$ cat src/rtl/svm_ovo_vote_ctrl.sv
// One-vs-one voting controller: sequences class pairs through binarySVM, tallies votes, argmax-selects the winner.
// Latency: one binarySVM pass per pair, then N_CLASSES scan cycles plus one cycle to present class_out/valid.
// Backpressure: none; pair advance is paced solely by svm_ready, and start is ignored while busy.
//
// Ports:
//   clk, rst_n            clock, asynchronous active-low reset
//   start                 classification request (accepted in IDLE/DONE only)
//   svm_class, svm_ready  decision and end-of-pass strobe from binarySVM
//   svm_rst_n             registered reset to binarySVM, high only while running pairs
//   pair_sel, pair_a/b    current pair index and its two classes (weight/bias mux select)
//   busy                  high while running pairs or scanning votes
//   class_out, valid      winning class and its one-cycle update strobe
module svm_ovo_vote_ctrl #(
    parameter int N_CLASSES = 7,
    parameter int N_PAIRS   = N_CLASSES * (N_CLASSES - 1) / 2,
    parameter int CLASS_W   = $clog2(N_CLASSES),
    parameter int PAIR_W    = $clog2(N_PAIRS),
    parameter int VOTE_W    = $clog2(N_CLASSES)
) (
    input  logic               clk,
    input  logic               rst_n,
    input  logic               start,
    input  logic               svm_class,
    input  logic               svm_ready,
    output logic               svm_rst_n,
    output logic [PAIR_W-1:0]  pair_sel,
    output logic [CLASS_W-1:0] pair_a,
    output logic [CLASS_W-1:0] pair_b,
    output logic               busy,
    output logic [CLASS_W-1:0] class_out,
    output logic               valid
);

    // Scan index must be able to hold N_CLASSES itself to mark scan completion.
    localparam int SCAN_W = $clog2(N_CLASSES + 1);

    typedef enum logic [1:0] {
        IDLE   = 2'd0,
        RUN    = 2'd1,
        ARGMAX = 2'd2,
        DONE   = 2'd3
    } state_t;

    state_t             state;
    logic [VOTE_W-1:0]  votes [N_CLASSES];
    logic [SCAN_W-1:0]  scan_idx;
    logic [CLASS_W-1:0] best_idx;
    logic [VOTE_W-1:0]  best_cnt;

    logic               start_ok;
    logic               last_pair;
    logic               row_end;
    logic               scan_done;
    logic [CLASS_W-1:0] scan_cls;
    logic [CLASS_W-1:0] vote_cls;

    always_comb begin
        start_ok  = start && ((state == IDLE) || (state == DONE));
        last_pair = (pair_sel == PAIR_W'(N_PAIRS - 1));
        row_end   = (pair_b == CLASS_W'(N_CLASSES - 1));
        scan_done = (scan_idx == SCAN_W'(N_CLASSES));
        scan_cls  = scan_idx[CLASS_W-1:0];
        // svm_class = 0 favours the first class of the pair.
        vote_cls  = svm_class ? pair_b : pair_a;
    end

    always_ff @(posedge clk or negedge rst_n) begin
        if (!rst_n) begin
            state     <= IDLE;
            svm_rst_n <= 1'b0;
            pair_sel  <= '0;
            pair_a    <= '0;
            pair_b    <= '0;
            busy      <= 1'b0;
            class_out <= '0;
            valid     <= 1'b0;
            scan_idx  <= '0;
            best_idx  <= '0;
            best_cnt  <= '0;
            for (int i = 0; i < N_CLASSES; i++) begin
                votes[i] <= '0;
            end
        end else begin
            valid <= 1'b0;

            case (state)
                IDLE, DONE: begin
                    if (start_ok) begin
                        state     <= RUN;
                        svm_rst_n <= 1'b1;
                        busy      <= 1'b1;
                        pair_sel  <= '0;
                        pair_a    <= '0;
                        pair_b    <= CLASS_W'(1);
                        for (int i = 0; i < N_CLASSES; i++) begin
                            votes[i] <= '0;
                        end
                    end
                end

                RUN: begin
                    if (svm_ready) begin
                        votes[vote_cls] <= votes[vote_cls] + VOTE_W'(1);
                        if (last_pair) begin
                            state     <= ARGMAX;
                            svm_rst_n <= 1'b0;
                            pair_sel  <= '0;
                            pair_a    <= '0;
                            pair_b    <= '0;
                            scan_idx  <= '0;
                            best_idx  <= '0;
                            best_cnt  <= '0;
                        end else begin
                            // Advance in the same edge so the next pair's weights are
                            // already selected when binarySVM restarts its feature walk.
                            pair_sel <= pair_sel + PAIR_W'(1);
                            if (row_end) begin
                                pair_a <= pair_a + CLASS_W'(1);
                                pair_b <= pair_a + CLASS_W'(2);
                            end else begin
                                pair_b <= pair_b + CLASS_W'(1);
                            end
                        end
                    end
                end

                ARGMAX: begin
                    if (!scan_done) begin
                        // Strict greater-than keeps the lowest index on ties.
                        if (votes[scan_cls] > best_cnt) begin
                            best_cnt <= votes[scan_cls];
                            best_idx <= scan_cls;
                        end
                        scan_idx <= scan_idx + SCAN_W'(1);
                    end else begin
                        state     <= DONE;
                        class_out <= best_idx;
                        valid     <= 1'b1;
                        busy      <= 1'b0;
                    end
                end

                default: state <= IDLE;
            endcase
        end
    end

endmodule

$ cat config.mk
export PLATFORM = ihp-sg13g2
export DESIGN_NAME = svm_ovo_vote_ctrl
export DESIGN_NICKNAME = d
export VERILOG_FILES = /design/src/rtl/svm_ovo_vote_ctrl.sv
export SDC_FILE = /design/constraint.sdc
export NUM_CORES = 1
export LEC_CHECK = 0
export BUFFER_PORTS_ARGS = -buffer_cell sg13g2_buf_2
export CAP_MARGIN = 20
export CELL_PAD_IN_SITES_DETAIL_PLACEMENT = 1
export CELL_PAD_IN_SITES_GLOBAL_PLACEMENT = 1
export CORE_AREA = 25 25 154 157
export DETAILED_ROUTE_END_ITERATION = 8
export DIE_AREA = 0 0 179 182
export GPL_ROUTABILITY_DRIVEN = 1
export PLACE_DENSITY_LB_ADDON = 0.08
export SETUP_SLACK_MARGIN = 0.1
export SLEW_MARGIN = 20
export SYNTH_ARGS = -nofsm -noshare
export SYNTH_HDL_FRONTEND = slang
export SYNTH_SLANG_ARGS = --single-unit
$ cat constraint.sdc
create_clock -name clk -period 2 [get_ports clk]
set_input_delay 0.3 -clock clk [delete_from_list [all_inputs] [get_ports clk]]
set_output_delay 0.3 -clock clk [all_outputs]
set_load 0.02 [all_outputs]
==> results of run 1 <==
layout by cell type (no fill, tap or decap), drive strengths merged:
| cell | count |
|---|---|
| o21ai | 49 |
| dfrbpq | 49 |
| buf | 48 |
| nand2 | 34 |
| nor2 | 27 |
| a21oi | 20 |
| mux2 | 18 |
| nor2b | 14 |
| inv | 14 |
| nand3 | 12 |
| a21o | 10 |
| and2 | 6 |
| nand2b | 6 |
| mux4 | 6 |
| nand4 | 4 |
| nand3b | 3 |
| xnor2 | 3 |
| a22oi | 2 |
| or2 | 2 |
| xor2 | 2 |
| and3 | 1 |
| or3 | 1 |
| nor4 | 1 |
| a221oi | 1 |
worst max-delay path by stage:
stage                           start           to  slack [ps]  depth (start not counted)
final                     scan_cls[0]  best_cnt[0]         310                          8
after global routing      scan_cls[0]  best_cnt[0]         160                          8
after CTS                 scan_cls[0]  best_cnt[0]         290                          8
after detailed placement  scan_cls[0]  best_cnt[1]         310                          8
after global placement    scan_cls[0]  best_cnt[0]         380                          8
after floorplan           scan_cls[0]  best_cnt[0]         550                          7
cells by family (layout without fill, tap and decap cells):
| family | after synthesis | in the layout | synth area share |
|---|---|---|---|
| flops | 49 | 49 | 0.4904 |
| compound gates | 82 | 82 | 0.1616 |
| simple gates | 111 | 111 | 0.1887 |
| buf+inv | 17 | 62 | 0.03113 |
| xor+xnor | 5 | 5 | 0.01483 |
| mux | 24 | 24 | 0.1134 |
final cells by class:
cell class | count | area, µm² | area share
timing repair buffer | 39 | 324.8 | 0.06158
sequential | 49 | 2400 | 0.4551
clock inverter | 7 | 38.10 | 0.007224
multi-input combinational | 222 | 2342 | 0.4441
clock buffer | 9 | 130.6 | 0.02477
inverter | 7 | 38.10 | 0.007224
through the flow:
stage	setup WS [ps]	utilization	hold slack, ps	instances
detailed placement	307.5	0.3100	295.8	317
floorplan	553.5	-	268.8	288
finish	314.7	0.3202	275.3	333
CTS	292.8	0.3202	276.4	333
global placement	384.7	0.3100	288.9	317
global route	155.5	0.3202	272.2	333
layer usage:
metal	GRT usage	share of wire	up-vias
Metal1	-	-	1143
Metal2	0.1095	0.54	1036
Metal3	0.07267	0.46	6
Metal4	0.0001368	0.0017	0
Metal5	0	0	-
power by group through the flow:
stage / clock network, mW / registers (mW) / logic [mW]
floorplan: 0 / 1.96 / 0.792
global placement: 0 / 2.00 / 1.12
detailed placement: 0 / 1.99 / 1.13
CTS: 0.443 / 1.98 / 1.14
global route: 0.481 / 2.01 / 1.25
finish: 0.425 / 1.97 / 1.12
flip-flops by register name, summed over array words and instances, names as in the netlist:
name,cells
state,2
busy,1
scan_cls,3
pair_a,3
best_idx,3
votes,21
pair_b,3
valid,1
class_out,3
pair_sel,5
svm_rst_n,1
best_cnt,3
worst reg2reg max path: stages, from the launching register on:
cell and delay (ps):
dfrbpq_1 310, buf_2 170, mux2_1 170, mux4_1 230
nor2b_1 90, a221oi_1 260, buf_1 160, o21ai_1 80
a21o_1 110
==> results.cfg, run 1 <==
[status]
outcome = complete, no violations

[cells_and_area]
fin_area_um2 = 5274
syn2layout_area_growth_pct = 7.746
drive_gt1_frac = 0.09910
n_fill_cell = 1199
nets = 333
n_antenna_cell = 0

[timing]
fin_crit_ps = 1685
skew_ps = 13.35
setup_tns_ps = 0
final_hold_viol_count = 0
worstMarginPinSlew_ps = 409.9
drv_slew = 0
drv_fanout = 0
grt_setup_unrepaired = false
period_share = 0.8427
relSlewSlack = 0.8365
max_freq_mhz = 593.4
setup_viol = 0

[job]
cap_violations = 0

[hold_path]
min_path_type = in -> async

[logic_synthesis]
synthTopCellsByArea = dfrbpq_1, o21ai_1, mux2_1, nand2_1, mux4_1
yosysSeqAreaShare = 0.4904
syn_inst = 288
netlist_area_um2 = 4895
postSynthAreaPerCell_um2 = 17.00
synthFlopType = dfrbpq_1
ys_types = 27
synth_largest_area_cell = dfrbpq_1
synth_top_area_share = 0.4904
synthesis.nets = 293
ys.warnings.count = 1
synth_commonest_cells = dfrbpq_1, o21ai_1, nand2_1
ys_ff_latch = 49

[global_route]
grt_pass1_wl_um = 16270
grt.total_usage = 0.04473
antenna_found_initial = 0
grt_overflow = 0
grt_pass1_vias = 2386
grt_max_degree = 9

[clocking]
clk_latency_ps = 250
cts_made_buffers = 9
clock_tree.buffer_depth = 2
post_cts_resized = 0
cts.clk_slew.worst_paths_ps = 50
post_cts.repair.setup_buffers = 0
cts-root-buf = buf_4
hold_buffers = 0
cts.htree.levels = 3
cts_sinks = 49
cts_tree = done

[worst_setup_path]
crit_buf_inv = 2
cp.required_ps = 2130
critPathMaxFanout = 8
worst_path_max_delay_cell = dfrbpq_1
reg2reg_to = best_cnt[0]
path_class = reg -> reg
worstReg2RegStart = scan_cls[0]
arrival_ps = 1820
path_cells = buf_2, mux2_1, mux4_1, nor2b_1, a221oi_1, buf_1, o21ai_1, a21o_1
path_delay_family = compound AO/OA/AOI/OAI gates
r2r_cells = 8
regToRegSetupSlack_ps = 310
end_kind = flip-flop
start_kind = flip-flop
worst_path_largest_cell_delay_ps = 310

[floorplanning]
dieHeight_um = 182
design.core.area_um2 = 16470
die_x_um = 179
rows = 34
initial_core_util = 0.2972
dieArea_um2 = 32580
tapCellCount = 0
ios = 22

[placement]
port_buffers = 21
place_area_um2 = 5106
gp_congestion = 0.4996
dp_hpwl_um = 7788

[drt]
viasPerCell = 6.562
wl_metal4_um = 17
drc = 0
metal3_length_um = 4689
drt-total-wl_um = 10250
routedWlPerCell_um = 30.79
ant_nets = 0
drt_first_iter_violations = 93
firstDrtPassIters = 4
vias = 2185
wl_metal2_um = 5546

[power]
clkPwrFrac = 0.121
peakVddDrop_mv = 2.595
internal_power_mw = 2.397
switching_share = 0.3187
p_leak_nw = 691.4
seqPwrFrac = 0.561
pwr_density_cell_nw_per_um2 = 667.2
p_switching_mw = 1.122
total_power_mw = 3.519
power_frac_comb = 0.318
Power figures use the tool's default switching activity.
==> run 2: changes to the inputs <==
--- a/config.mk
+++ b/config.mk
@@ -5,13 +5,14 @@
 export SDC_FILE = /design/constraint.sdc
 export NUM_CORES = 1
 export LEC_CHECK = 0
+export ABC_AREA = 1
 export BUFFER_PORTS_ARGS = -buffer_cell sg13g2_buf_2
 export CAP_MARGIN = 20
 export CELL_PAD_IN_SITES_DETAIL_PLACEMENT = 1
 export CELL_PAD_IN_SITES_GLOBAL_PLACEMENT = 1
-export CORE_AREA = 25 25 154 157
+export CORE_AREA = 25 25 158 161
 export DETAILED_ROUTE_END_ITERATION = 8
-export DIE_AREA = 0 0 179 182
+export DIE_AREA = 0 0 183 186
 export GPL_ROUTABILITY_DRIVEN = 1
 export PLACE_DENSITY_LB_ADDON = 0.08
 export SETUP_SLACK_MARGIN = 0.1
==> constraint.sdc (replaced) <==
create_clock -name clk -period 1.4 [get_ports clk]
set_input_delay 0.21 -clock clk [delete_from_list [all_inputs] [get_ports clk]]
set_output_delay 0.21 -clock clk [all_outputs]
set_load 0.02 [all_outputs]
==> run 2 against run 1 <==
  * Synthesized cell count is 33% higher
  * Non-clock buffer count rose by 61
  * Sequential power rose by 25%
  * Setup slack got worse by 210 ps
  * Sequential share of layout area is 7.9 points lower
  * Global-route usage up 0.66 points
  * Core utilization up 4.6 points
  * Die area increased by 4.5%
  * Critical path type unchanged
  * Critical endpoint is now votes[8]
  * Hold slack got worse by 110 ps
  * Clock skew fell by 3.2 ps
==> results.cfg, run 2 <==
[placement]
dp_slack_ps = -67.33
port_buffers = 21
place_area_um2 = 5599
gp_congestion = 0.4768
dp_cells = 436
dp_hpwl_um = 9744

[worst_setup_path]
regToRegSetupSlack_ps = 100
critPathMaxFanout = 4
cp.required_ps = 1530
path_delay_family = simple AND/OR/NAND/NOR gates
start_kind = flip-flop
critPathMostFrequentCell = nand2_2
worst_path_max_delay_cell = dfrbpq_1
path_class = reg -> reg
worst_path_largest_cell_delay_ps = 230
crit_buf_inv = 1
end_kind = flip-flop
path_cells = nand2_2, nand2_2, nand2_2, nor2_2, nand2_2, nand2_2, nor2_2, nand2_2, nand3_1, buf_2, nand3_1, nand2_1
arrival_ps = 1430

[logic_synthesis]
synth_top_area_share = 0.4624
synthSimpleGateAreaFrac = 0.3586
synth_commonest_cells = nand2_1, dfrbpq_1, nand3_1
synthFlopType = dfrbpq_1
yosysSeqAreaShare = 0.4624
ys_types = 27
synthTopCellsByArea = dfrbpq_1, nand2_1, nand3_1, o21ai_1, nor2_1
synth_compound_area_frac = 0.1003
synthMuxAreaShare = 0.01049
yosys.cell_count.top_type = nand2_1
postSynthAreaPerCell_um2 = 13.52
ys_ff_latch = 49
synthesis.nets = 389
synthXorXnorAreaFrac = 0.002796
ys.warnings.count = 1
netlist_area_um2 = 5191
syn_inst = 384
synth_largest_area_cell = dfrbpq_1
synth_comb_area_leader = simple AND/OR/NAND/NOR gates

[drt]
drt-total-wl_um = 12860
vias = 2790
viasPerCell = 5.648
drt_first_iter_violations = 101
routedWlPerCell_um = 26.02
wl_metal2_um = 7034
wl_metal4_um = 142
drc = 0
ant_nets = 0
firstDrtPassIters = 4
metal3_length_um = 5679

[clocking]
clock_tree.buffer_depth = 2
cts_sinks = 49
cts-root-buf = buf_4
cts.clk_slew.worst_paths_ps = 60
cts_tree = done
cts.htree.levels = 3
cts_made_buffers = 9
clk_latency_ps = 240

[floorplanning]
die_x_um = 183
initial_core_util = 0.2962
dieHeight_um = 186
tapCellCount = 0
ios = 22
design.core.area_um2 = 17530
dieArea_um2 = 34040
rows = 35

[cells_and_area]
biggestRegsByFlops = votes x21, pair_sel x5
regMostFlops = votes
fin_area_um2 = 6423
n_antenna_cell = 0
nets = 494
layout_common_cells = nand2_1, buf_1, nand3_1, dfrbpq_1, inv_1
final_common_cell = nand2_1
drive_gt1_frac = 0.2895
syn2layout_area_growth_pct = 23.73
final_cells = 494
largest_reg_flops = 21

[global_route]
grt_pass1_wl_um = 19510
grt.total_usage = 0.05131
antenna_found_initial = 0
grt_overflow = 0
grt_pass1_vias = 2911
grt_max_degree = 9

[timing]
setup_viol = 0
fin_crit_ps = 1298
grt_setup_unrepaired = true
drv_fanout = 0
max_freq_mhz = 770.5
relSlewSlack = 0.8888
setup_slack_ps = 102.2
period_share = 0.9270
skew_ps = 10.12
worstMarginPinSlew_ps = 278.9
setup_tns_ps = 0
final_hold_viol_count = 0
finalHoldWorstSlack_ps = 168.9
drv_slew = 0

[power]
pwr_density_cell_nw_per_um2 = 809.2
p_leak_nw = 674.5
peakVddDrop_mv = 9.493

[job]
cap_violations = 0

[hold_path]
min_path_type = in -> reg

[status]
outcome = complete, no violations
[run 2: cell types whose count changed after synthesis, sizes merged, moves of 14 or more]
cell   delta
nand3    +30
inv      +39
nand2    +82
nor2     +14
mux2     -15
o21ai    -21
[run 2: worst paths after layout]
path,start,to,depth (start not counted)
max in group asynchronous,rst_n,pair_sel[3],3
worst min-delay path,svm_ready,pair_b[2],3
min in group asynchronous,rst_n,votes[16],1
worst max-delay path,pair_a[2],votes[8],12
worst max register to register,pair_a[2],votes[8],12
worst min register to register,best_idx[0],best_idx[0],2
[run 2: worst register-to-register path, stage by stage, from the launching register on]
cell and delay (ps):
dfrbpq_1 230, nand2_2 70, nand2_2 60, nand2_2 100, nor2_2 140, nand2_2 80, nand2_2 40, nor2_2 30
nand2_2 60, nand3_1 130, buf_2 130, nand3_1 60, nand2_1 50
[run 2: per-layer routing]
metal	part of all wire	global-route usage
Metal3	0.44	0.08225
Metal4	0.011	0
Metal2	0.55	0.1284
Metal5	0	0
[run 2: repair_timing]
| action | 4_1_cts | 5_1_grt |
|---|---|---|
| hold buffers | 0 | 0 |
| setup buffers | 9 | 33 |
| pin swaps | 5 | 33 |
| hold endpoints to repair | 0 | 0 |
| setup endpoints to repair | 32 | 42 |
| gates resized for setup | 21 | 66 |
[run 2: logic make-up after synthesis]
kind of cell | Yosys count
buffers and inverters | 52
xor gates and xnor gates | 1
AOI/OAI and AO/OA | 54
muxes | 3
DFF | 49
and+or+nand+nor | 225
[run 2: through the flow]
stage / utilization / total power, mW
global placement: 0.3195 / 4.145
CTS: 0.3366 / 4.833
floorplan: - / 3.537
finish: 0.3665 / 5.197
detailed placement: 0.3195 / 4.143
global route: 0.3665 / 5.570
[run 2: report_power, final]
part	internal (mW)	switching [mW]	total, mW
combinational	0.824	1.30	2.12
clock	0.253	0.362	0.616
sequential	2.30	0.155	2.46
total	3.38	1.82	5.20
[run 2: final cells by class]
| class | instances | area [µm²] |
|---|---|---|
| inverter | 46 | 306.6 |
| clock buffer | 9 | 130.6 |
| multi-input combinational | 283 | 2649 |
| clock inverter | 7 | 38.10 |
| fill | 1320 | 11100 |
| sequential | 49 | 2413 |
| timing repair buffer | 100 | 885.4 |
==> run 3: changes to the inputs <==
--- a/config.mk
+++ b/config.mk
@@ -5,15 +5,16 @@
 export SDC_FILE = /design/constraint.sdc
 export NUM_CORES = 1
 export LEC_CHECK = 0
-export ABC_AREA = 1
+export ABC_AREA = 0
 export BUFFER_PORTS_ARGS = -buffer_cell sg13g2_buf_2
 export CAP_MARGIN = 20
 export CELL_PAD_IN_SITES_DETAIL_PLACEMENT = 1
 export CELL_PAD_IN_SITES_GLOBAL_PLACEMENT = 1
-export CORE_AREA = 25 25 158 161
+export CORE_AREA = 25 25 154 157
 export DETAILED_ROUTE_END_ITERATION = 8
-export DIE_AREA = 0 0 183 186
+export DIE_AREA = 0 0 179 182
 export GPL_ROUTABILITY_DRIVEN = 1
+export GPL_TIMING_DRIVEN = 0
 export PLACE_DENSITY_LB_ADDON = 0.08
 export SETUP_SLACK_MARGIN = 0.1
 export SLEW_MARGIN = 20
==> run 3 against run 2 <==
  * Core utilization is 0.69 points lower
  * Largest cell class unchanged
  * The flow now finishes with violations (setup timing)
  * Clock power is 2% lower
  * Register-to-register slack worse by 110 ps
  * First-iteration DRC count is 13% higher
  * Sequential share of layout area is 3.1 points higher
  * Fmax is 7.9% lower
  * Via count is 17% lower
  * Critical path depth is 3 lower
  * Global-route usage is 0.51 points lower
  * Cell count is 24% lower
  * Count of clock-buffer cells in the layout stayed put
  * Routed wire length is 16% lower
==> results.cfg, run 3 (synthesized netlist as in run 1, its figures left out) <==
[drt]
ant_nets = 0
drt_first_iter_violations = 114
drc = 0
drt-total-wl_um = 10770
viasPerCell = 6.109
routedWlPerCell_um = 28.55
firstDrtPassIters = 4
vias = 2303

[cells_and_area]
postLayoutCoreUtil = 0.3596
n_antenna_cell = 0
fin_area_um2 = 5922
final_common_cell = o21ai_1
largest_reg_flops = 21
final_cells = 377
n_fill_cell = 1178
biggestRegsByFlops = votes x21, pair_sel x5
layout_common_cells = o21ai_1, dfrbpq_1, buf_1
drive_gt1_frac = 0.2281
syn2layout_area_growth_pct = 20.98
nets = 377
regMostFlops = votes

[global_route]
grt_pass1_wl_um = 16680
antenna_found_initial = 0
grt_max_degree = 9
grt_overflow = 0
grt.total_usage = 0.04616
grt_pass1_vias = 2522

[worst_setup_path]
critPathMaxFanout = 8
path_cells = buf_16, mux2_1, mux4_1, nor2b_2, a221oi_1, buf_2, buf_1, o21ai_1, a21o_1
crit_buf_inv = 3
path_delay_family = multiplexers
reg2reg_to = best_idx[2]
path_class = reg -> reg
regToRegSetupSlack_ps = -9
cp.required_ps = 1530
worstReg2RegStart = scan_cls[0]
r2r_cells = 9
worst_path_largest_cell_delay_ps = 230
end_kind = flip-flop
worst_path_max_delay_cell = mux4_1
start_kind = flip-flop
arrival_ps = 1540

[floorplanning]
die_x_um = 179
tapCellCount = 0
dieHeight_um = 182
initial_core_util = 0.2972
rows = 34
ios = 22
dieArea_um2 = 32580
design.core.area_um2 = 16470

[clocking]
clk_latency_ps = 240
cts-root-buf = buf_4
hold_buffers = 0
cts.clk_slew.worst_paths_ps = 50
cts_sinks = 49
cts_made_buffers = 9
clock_tree.buffer_depth = 2
cts_tree = done
cts.htree.levels = 3

[placement]
place_area_um2 = 5211
port_buffers = 21
gp_congestion = 0.5080
dp_cells = 326
dp_slack_ps = -324.4
dp_hpwl_um = 7797

[job]
cap_violations = 0

[power]
p_leak_nw = 657.8
peakVddDrop_mv = 5.123
total_power_mw = 5.505
pwr_density_cell_nw_per_um2 = 929.5

[timing]
skew_ps = 6.731
final_hold_viol_count = 0
max_freq_mhz = 709.5
drv_fanout = 0
setup_viol = 5
relSlewSlack = 0.8951
setup_tns_ps = -37.68
drv_slew = 0
worstMarginPinSlew_ps = 263.1
period_share = 1.007
grt_setup_unrepaired = true
fin_crit_ps = 1409
setup_slack_ps = -9.441
finalHoldWorstSlack_ps = 202.3

[hold_path]
min_path_type = in -> reg
holdCritStartpoint = start
hold_depth = 4
hold-path-endpoint = state[1]

[status]
violations = setup timing
outcome = complete, but fails checks
## run 3: cell count changes in the layout (fill, tap and decap cells not counted), moves of 6 or more
cell / change
nor2_2: -19
nor3_1: -7
nor2b_1: +6
mux2_1: +13
mux4_1: +6
nand2_1: -48
inv_2: -9
nand3_1: -30
nand2_2: -34
buf_1: -22
o21ai_1: +21
inv_1: -24
## run 3: worst max-delay path by stage
stage                           start           to  slack (ps)  cells past startpoint
after floorplan           scan_cls[0]  best_cnt[0]          -2                      7
after CTS                 scan_cls[0]  best_cnt[0]          -3                      8
after detailed placement  scan_cls[0]  best_cnt[0]        -320                      8
after global placement    scan_cls[1]  best_cnt[0]        -250                      6
after global routing      scan_cls[0]  best_cnt[0]        -130                      9
final                     scan_cls[0]  best_idx[2]          -9                      9
## run 3: power breakdown
group	switching [mW]	internal, mW	total (mW)
registers	0.276	2.48	2.76
clock network	0.351	0.253	0.605
logic	1.11	1.03	2.14
total	1.73	3.77	5.50
## run 3: what timing repair did
action                     4_1_cts  5_1_grt
cloned                           0        0
setup buffers                   12       23
gates resized for setup         32       24
setup endpoints to repair       42       38
pin swaps                        6        9
## run 3: routing by layer
metal / track usage / wire length [µm] / up-vias
Metal1: - / - / 1231
Metal2: 0.1134 / 5891 / 1064
Metal3: 0.07483 / 4841 / 8
Metal4: 0 / 32 / 0
Metal5: 0 / 0 / -
## run 3: cell type report
cell class / instances / area (µm²) / area share
flip-flops and latches: 49 / 2411 / 0.4072
repair buffers: 73 / 700.4 / 0.1183
inverters: 7 / 38.10 / 0.006434
clock inverters: 7 / 38.10 / 0.006434
clock buffers: 9 / 130.6 / 0.02206
plain buffers: 10 / 147.0 / 0.02482
multi-input cells: 222 / 2457 / 0.4148
## run 3: worst min-delay path: stages
cell and delay (ps):
buf_2 80, nand2_1 60, o21ai_1 40, inv_1 30
